**config.mk**
```make
export PLATFORM = ihp-sg13g2
export DESIGN_NAME = regfile_mp
export DESIGN_NICKNAME = d
export VERILOG_FILES = /design/src/rtl/regfile_mp.sv
export SDC_FILE = /design/constraint.sdc
export NUM_CORES = 1
export LEC_CHECK = 0
export BUFFER_PORTS_ARGS = -buffer_cell sg13g2_buf_2
export CAP_MARGIN = 20
export CORE_AREA = 25 25 169 172
export CTS_CLUSTER_DIAMETER = 120
export DETAILED_ROUTE_END_ITERATION = 6
export DIE_AREA = 0 0 194 197
export HOLD_SLACK_MARGIN = 0.1
export PLACE_DENSITY = 0.66
export REMOVE_ABC_BUFFERS = 1
export SKIP_CTS_REPAIR_TIMING = 1
export SLEW_MARGIN = 20
export SYNTH_ARGS = -nofsm -noshare
export SYNTH_HDL_FRONTEND = slang
export SYNTH_SLANG_ARGS = --single-unit
```
**constraint.sdc**
```tcl
create_clock -name clk -period 3.1 [get_ports clk]
set_input_delay 0.62 -clock clk [delete_from_list [all_inputs] [get_ports clk]]
set_output_delay 0.62 -clock clk [all_outputs]
set_load 0.01 [all_outputs]
```
**src/rtl/regfile_mp.sv**
```systemverilog
// Parametrised register file: two registered read ports, one write port, sequential bulk-clear engine.
// Build option: define REGFILE_BYPASS_EN for write-first forwarding; otherwise reads are read-first.
`timescale 1ns/1ps
module regfile_mp #(
  parameter int                DATA_W    = 16,
  parameter int                DEPTH     = 4,
  parameter logic [DATA_W-1:0] CLEAR_VAL = '0,
  localparam int               ADR_W     = $clog2(DEPTH)
) (
  input  logic              clk,
  input  logic              reset,
  input  logic              write_en,
  input  logic [ADR_W-1:0]  write_adr,
  input  logic [DATA_W-1:0] write_data,
  input  logic              read_en,
  input  logic [ADR_W-1:0]  read_adr1,
  input  logic [ADR_W-1:0]  read_adr2,
  output logic [DATA_W-1:0] read_data1,
  output logic [DATA_W-1:0] read_data2,
  output logic              read_valid,
  input  logic              clear_req,
  output logic              clear_busy,
  output logic              clear_done,
  output logic              clear_state
);

  typedef enum logic {IDLE = 1'b0, CLEAR = 1'b1} state_t;

  localparam logic [ADR_W-1:0] LAST = ADR_W'(DEPTH - 1);

  logic [DATA_W-1:0] regs [DEPTH];
  state_t            state;
  logic [ADR_W-1:0]  idx;

  logic              w_in, r1_in, r2_in;
  logic              write_ok, read_ok;
  logic [DATA_W-1:0] rd1_next, rd2_next;

  // Addresses at or beyond DEPTH only exist when DEPTH is not a power of two.
  if (DEPTH == (1 << ADR_W)) begin : g_pow2
    assign w_in  = 1'b1;
    assign r1_in = 1'b1;
    assign r2_in = 1'b1;
  end else begin : g_npow2
    localparam logic [ADR_W:0] DEPTH_X = (ADR_W + 1)'(DEPTH);
    assign w_in  = {1'b0, write_adr} < DEPTH_X;
    assign r1_in = {1'b0, read_adr1} < DEPTH_X;
    assign r2_in = {1'b0, read_adr2} < DEPTH_X;
  end

  assign write_ok = write_en && (state == IDLE) && !clear_req && w_in;
  assign read_ok  = read_en && (state == IDLE);

  always_comb begin
    rd1_next = '0;
    rd2_next = '0;
    if (r1_in) rd1_next = regs[read_adr1];
    if (r2_in) rd2_next = regs[read_adr2];
`ifdef REGFILE_BYPASS_EN
    if (write_ok && (write_adr == read_adr1)) rd1_next = write_data;
    if (write_ok && (write_adr == read_adr2)) rd2_next = write_data;
`endif
  end

  // read_valid is a one-cycle strobe with no backpressure: read_data1/2 are fresh
  // exactly in the cycles where read_valid=1 and hold their last value otherwise.
  always_ff @(posedge clk or negedge reset) begin
    if (!reset) begin
      for (int i = 0; i < DEPTH; i++) regs[i] <= '0;
      read_data1 <= '0;
      read_data2 <= '0;
      read_valid <= 1'b0;
      state      <= IDLE;
      idx        <= '0;
      clear_done <= 1'b0;
    end else begin
      clear_done <= 1'b0;
      if (write_ok) regs[write_adr] <= write_data;
      if (read_ok) begin
        read_data1 <= rd1_next;
        read_data2 <= rd2_next;
        read_valid <= 1'b1;
      end else begin
        read_valid <= 1'b0;
      end
      case (state)
        IDLE: begin
          if (clear_req) begin
            regs[0]    <= CLEAR_VAL;
            idx        <= ADR_W'(1);
            state      <= CLEAR;
            clear_done <= (LAST == ADR_W'(1));
          end
        end
        CLEAR: begin
          regs[idx] <= CLEAR_VAL;
          if (idx == LAST) begin
            state <= IDLE;
            idx   <= '0;
          end else begin
            idx <= idx + ADR_W'(1);
            // done marks the cycle whose closing edge writes the last register
            clear_done <= ((idx + ADR_W'(1)) == LAST);
          end
        end
      endcase
    end
  end

  assign clear_busy  = (state == CLEAR);
  assign clear_state = state;

endmodule

```
Yosys cells after proc, flatten, opt, wreduce, memory -nomap -nowiden
Index checks and enable logic that the tools add are counted.
- bits in registers: 101
- bits of input ports: 27
- add/subtract/negate cells: 1
- order comparisons: 6
- eq/ne operators: 3
- muxes and demuxes: 24
- bitwise logic cells: 7
- reductions and logical operators: 6
- operator list (cell ; number):
    16-bit two-way mux ; 7
    64-bit AND ; 1
    16-bit binary-select mux with 2-bit select ; 2
    64-bit bitwise mux ; 1
    16-bit demux with 2-bit select ; 2
    64-bit two-way mux ; 1
    64-bit inverter ; 1
    48-bit two-way mux ; 1
    16-bit case mux with 2 select lines ; 1
    3-bit >= comparator, second input constant ; 4
    2-bit inverter with 3-bit output ; 4
    3-bit by 1-bit less-than comparator with 1-bit output, second input constant ; 2
    1-bit logical AND ; 5
    2-bit equality test, second input constant ; 2
    1-bit two-way mux ; 4
    2-bit two-way mux ; 2
    1-bit case mux with 2 select lines ; 2
    2-bit case mux with 2 select lines ; 1
    2-bit by 1-bit adder with 2-bit output, second input constant ; 1
    2-bit inequality test, second input constant ; 1
    1-bit logical NOT ; 1
    1-bit inverter ; 1

Logic depth before layout (Yosys ltp)
Gate-level depths: netlist (run 1).
- depth in word-level cells: 9
- gate-level depth with buffers: 6

Worst setup path before layout (run 1)
Ideal clock, no wire load.
- path kind: input to register
- from: input port read_adr2[0]
- to: register read_data2[11]
- library setup time: 122 ps
- data arrival time: 1321 ps
- required time: 2978 ps
- slack: 1657 ps
- stages: 4
- path buffers: 2
- cells stage by stage: buf_4 -> buf_2 -> mux4_1 -> mux2_1
- word-level cells in the longest chain between the ends: 4
- RTL lines (element ; line ; source):
    start: declaration ; 17 ; input logic [ADR_W-1:0] read_adr2,
    2-bit inverter with 3-bit output (not written as such) ; 58 ; if (r2_in) rd2_next = regs[read_adr2];
    16-bit binary-select mux with 2-bit select ; 58 ;
    16-bit two-way mux (not written as such) (2 in a row) ; 58 ;
    end signal: assignment ; 81 ; read_data2 <= rd2_next;
    end: declaration ; 19 ; output logic [DATA_W-1:0] read_data2,
Every way passes these cells. The select of a mux whose other input is x is not followed.
A chain may end at the register's enable or synchronous reset.

Final worst setup path (run 1)
- from: input port read_en
- to: register read_data1[0]
- word-level cells in the longest chain between the ends: 1
- RTL lines (element ; line ; source):
    start: declaration ; 15 ; input logic read_en,
    1-bit logical AND ; 52 ; assign read_ok = read_en && (state == IDLE);
    end signal: assignment ; 80 ; read_data1 <= rd1_next;
    end: declaration ; 18 ; output logic [DATA_W-1:0] read_data1,
Every way passes these cells.

==> results.txt, run 1 <==
Status - finished with violations
Violated checks - max-fanout violations
Die Y-Extent - 197 um
Setup TNS - 0 ns
Sequential share of the synthesized area - 0.533
TAP cells - 0
Synth-to-layout area growth - 14.3%
Placer Congestion - 0.487
Core Area - 20600 um2
Clock slew at reported path FFs - 0.03 ns
WP data arrival - 1.64 ns
Clk sinks - 101
Fin. Hold Viols - 0
Die Area - 38200 um2
Initial DRC Count - 149
Drt drc - 0
Total Power - 4290 uW
Min-delay src - read_data2[15]
Drt wl/cell - 35.8 um
CTS root buf - buf_8
Sequential cell area - 4950 um2
Synth top cells by count - dfrbpq_1 (101), mux2_1 (96), and2_1 (49)
Crit-path max cell delay - 0.45 ns
Crit path kind - in -> reg
Worst slew margin - 0.781
Gr ovfl total - 0
CP Data Required Time - 3.28 ns
Fin area - 10600 um2
Non-filler instance count after layout - 472
Top-area cell type share of the netlist area - 0.533
Hold EP - read_data2[15]
Ant. Diodes - 0
Pin count of the biggest net entering global routing - 17
Multi-input logic area - 3800 um2
Number of distinct library cells after synthesis - 19
Hold Path Stages - 1
Place WS - 1.29 ns
Die X - 194 um
Post-Place Cells - 444
Max-fanout violation count - 1
CP top delay family - simple AND/OR/NAND/NOR gates
Crit-path max FO - 8
Internal reg-to-reg setup slack - 1.74 ns
CP Launch Type - input port
CTS Buffer Depth - 2
Port buffer count - 62
CTS buffer count - 17
Worst Tran Pin Value - 0.548 ns
Antenna violations before repair - 0
GRT Total Usage - 0.0615
Mapped Cells - 367
FP Rows - 38
CP bufs+invs - 2
Max VDD drop - 2.19 mV
Crit share post-route - 0.472
Cell taking the most area after synthesis - dfrbpq_1
Vias in the first global route - 3392
Worst-path cell chain - buf_2 -> nor2b_1 -> buf_1 -> mux2_1
Final WS setup - 1.64 ns
Mean Syn Cell Area - 25.3 um2
Top FF cell, synth - dfrbpq_1
R2r worst-path depth - 3
Detail Route Antenna Nets - 0
Count leader, synth - dfrbpq_1
Via density - 6.62
RSZ-0062 raised after global routing - false
Total of max-cap violations - 0
Final wirelength - 16900 um
Post-route minimum period - 1.46 ns
Worst setup EP type - register
Fillcell total - 1103
Clock skew - 0.0104 ns
DRT Pass-1 Iters - 4
Synthesis Warnings - 1
Worst-Skew Late Latency - 0.30 ns
Initial core utilization - 0.450
Final setup fails - 0
First-pass GRT wire length - 25700 um
Fin. max-slew vios - 0
Crit path max-delay cell type - nor2b_1
DR vias - 3126
DP HPWL - 13000 um
Leak Pwr - 0.700 uW
# nets final - 490
Fmax - 684 MHz
FF-to-FF Start - clear_busy
Power density over cell area - 404 nW/um2
Area contributors post-synth - dfrbpq_1 (53%), mux2_1 (19%), mux4_1 (13%)
Proportion of layout cells with a drive suffix above 1 - 0.169
CTS tree - done
Post-Place Cell Area - 9800 um2
Metal3 WL post-DR - 7950 um
Mapped Area - 9280 um2
Metal4 Routed Length - 386 um
FF-to-FF End - read_data1[0]
Metal2 wire length - 8570 um
Worst min path class - reg -> reg
# H-tree levels - 4
IO Pins - 63
Synth Register Bits - 101
[metrics by stage]
stage,util,hold slack (ns)
after floorplan,-,0.323
after global placement,0.475,0.309
after detailed placement,0.475,0.309
after CTS,0.515,0.318
after global routing,0.515,0.326
final,0.515,0.314
[power by group]
group	internal, uW	switching, uW	total (uW)
Combinational	436	359	795
Sequential	2200	129	2330
Clock	783	384	1170
Total	3420	872	4290
[worst max-delay path by stage]
stage / slack, ns / to / cells past startpoint / start
6_report: 1.64 / read_data1[0] / 4 / read_en
5_1_grt: 1.53 / read_data1[0] / 4 / read_en
4_1_cts: 1.61 / read_data1[0] / 4 / read_en
3_5_place_dp: 1.29 / read_data1[10] / 4 / read_en
3_3_place_gp: 1.31 / read_data1[8] / 4 / read_en
2_1_floorplan: 1.01 / read_data1[0] / 2 / read_en
[cell families (layout without fill, tap and decap cells)]
| group | Yosys count | in the layout | synth area share |
|---|---|---|---|
| flops | 101 | 101 | 0.533 |
| xor+xnor | 1 | 1 | 0.00156 |
| mux | 128 | 128 | 0.319 |
| compound gates | 18 | 18 | 0.0272 |
| simple gates | 62 | 62 | 0.0620 |
| buf+inv | 57 | 162 | 0.0571 |
[state kept, by name, summed over array words and instances (netlist names)]
signal,flops
read_data1,16
read_valid,1
idx,2
regs,64
read_data2,16
clear_done,1
clear_busy,1
[metal layers]
layer,GRT usage,vias up,share of wire
Metal1,-,1645,-
Metal2,0.148,1429,0.51
Metal3,0.102,52,0.47
Metal4,0,0,0.023
Metal5,0,-,0
[placed cells by master, fill, tap and decap left out, drive strengths merged]
cell type	instances
and2	49
nor2b	4
a221oi	16
nand3	3
a22oi	1
dfrbpq	101
nand4	2
nand3b	2
inv	32
mux4	32
a21oi	1
xor2	1
nor3	1
mux2	96
nor2	1
buf	130
[cell type report]
cell class,count,area share
clock buffers,17,0.0706
clock inverters,11,0.00564
inverters,21,0.0108
multi-input cells,209,0.359
flip-flops and latches,101,0.466
repair buffers,113,0.0879
Note: power is estimated with default switching activity, not from simulation.
==> run 2, diff against run 1 <==
ABC_AREA = 1   (was not set)
CORE_AREA = 25 25 185 188   (was 25 25 169 172)
DIE_AREA = 0 0 210 213   (was 0 0 194 197)
PLACE_DENSITY = not set   (was 0.66)
clock period = 1.35 ns   (was 3.1 ns; I/O delays follow)
==> results.txt, run 2 <==
IO Pins - 63
# H-tree levels - 4
Fin. max-slew vios - 0
Metal4 Routed Length - 1120 um
CP Launch Type - register
Core Area - 25300 um2
CP Data Required Time - 1.53 ns
DR vias - 5541
Synth Register Bits - 101
Fmax - 810 MHz
Final WS setup - 0.116 ns
Most flop-heavy register - regs
Sequential share of the synthesized area - 0.430
Mapped Cells - 849
Top layer reached by signal wires - Metal5
CTS root buf - buf_8
Power density over cell area - 879 nW/um2
Placer Congestion - 0.476
Vias in the first global route - 5679
Clock slew at reported path FFs - 0.03 ns
Pin count of the biggest net entering global routing - 17
Metal3 WL post-DR - 11300 um
CTS tree - done
WP data arrival - 1.41 ns
Most frequent cells in the layout - nand2_1 (307), dfrbpq_1 (101), inv_1 (99)
Ant. Diodes - 0
Mean Syn Cell Area - 13.6 um2
TAP cells - 0
First-pass GRT wire length - 37500 um
Worst Tran Pin Value - 0.393 ns
Clock skew - 0.00451 ns
Detail Route Antenna Nets - 0
DRT Pass-1 Iters - 4
Largest registers - regs (64), read_data1 (16), read_data2 (16)
Die Y-Extent - 213 um
Drt drc - 0
CTS buffer count - 17
DP HPWL - 18900 um
Via density - 5.57
Number of flip-flops in the largest register - 64
Clk sinks - 101
Max VDD drop - 14.0 mV
Worst setup EP type - register
Antenna violations before repair - 0
Metal2 wire length - 11800 um
Crit-path max FO - 8
Worst slew margin - 0.843
Port buffer count - 62
Initial DRC Count - 233
Mapped Area - 11500 um2
Final wirelength - 24200 um
Setup TNS - 0 ns
Die X - 210 um
Top FF cell, synth - dfrbpq_1
Final core utilization - 0.517
Max-fanout violation count - 1
Total Power - 11500 uW
Leak Pwr - 0.833 uW
Die Area - 44700 um2
Final setup fails - 0
RSZ-0062 raised after global routing - false
# nets final - 1012
Worst-Skew Late Latency - 0.30 ns
Top-area cell type share of the netlist area - 0.430
Crit share post-route - 0.914
Place WS - 0.0626 ns
Cell taking the most area after synthesis - dfrbpq_1
Total of max-cap violations - 0
Gr ovfl total - 0
Synth top cells by count - nand2_1 (307), dfrbpq_1 (101), inv_1 (88)
FP Rows - 42
Drt wl/cell - 24.4 um
Status - finished with violations
GRT Total Usage - 0.0733
Worst min path class - in -> async
Crit path kind - reg -> reg
Area contributors post-synth - dfrbpq_1 (43%), nand2_1 (19%), nand2_2 (7.6%)
Synth-to-layout area growth - 13.6%
Number of distinct library cells after synthesis - 19
Post-route minimum period - 1.23 ns
CTS Buffer Depth - 2
Synthesis Warnings - 1
Initial core utilization - 0.455
Most common cell after layout, fill and taps aside - nand2_1
Count leader, synth - nand2_1
Fin. Hold Viols - 0
Proportion of layout cells with a drive suffix above 1 - 0.239
Violated checks - max-fanout violations
[run 2: changes by cell type in the layout (fill, tap and decap cells not counted), moves of 21 or more]
cell | before | now
and2_1 | 49 | 0
buf_1 | 51 | 86
buf_2 | 62 | 83
inv_1 | 32 | 99
mux2_1 | 96 | 0
mux4_1 | 32 | 0
nand2_1 | 0 | 307
nand2_2 | 0 | 80
nand3_1 | 3 | 66
nand4_1 | 2 | 68
nor2b_1 | 4 | 25
nor2b_2 | 0 | 40
[run 2: layout make-up]
class,instances,area (um2)
fill,1529,12200
timing repair buffer,181,1570
inverter,91,501
sequential,101,4950
clock inverter,11,59.9
clock buffer,17,749
multi-input combinational,593,5250
[run 2: kinds of logic after synthesis]
family | share of synthesized area
buf+inv | 0.114
flops | 0.430
mux | 0.00173
simple gates | 0.454
[run 2: power breakdown]
part	total (uW)	switching (uW)	internal, uW
clock	2710	913	1800
sequential	5820	238	5580
combinational	2970	1820	1150
[run 2: per-stage QoR]
| step | hold WS [ns] | instance area, um2 | cells |
|---|---|---|---|
| 4_1_cts | 0.217 | 13100 | 994 |
| 6_report | 0.223 | 13100 | 994 |
| 3_3_place_gp | 0.280 | 12300 | 966 |
| 2_1_floorplan | 0.277 | 10700 | 785 |
| 5_1_grt | 0.217 | 13100 | 994 |
| 3_5_place_dp | 0.282 | 12300 | 966 |
[run 2: layer usage]
metal,vias up,global-route usage
Metal1,2999,-
Metal2,2400,0.170
Metal4,2,0.00314
Metal3,140,0.125
Metal5,-,0
[run 2: final timing paths]
path | from | end | slack (ns) | depth (start not counted)
worst max-delay path | clear_busy | regs[5] | 0.12 | 6
worst max register to register | clear_busy | regs[5] | 0.12 | 6
worst min register to register | read_data1[4] | read_data1[4] | 0.29 | 2
max in group asynchronous | reset | regs[52] | 0.72 | 3
worst min-delay path | reset | regs[27] | 0.22 | 1
min in group clk | clear_req | clear_busy | 0.24 | 3
[run 2: worst max-delay path, cell delays in order (launching register included)]
cell and delay (ns):
dfrbpq_1 0.24, nor2_2 0.17, nand4_1 0.30, buf_2 0.24, nand2_1 0.06, nand2_1 0.05
nor2b_1 0.05
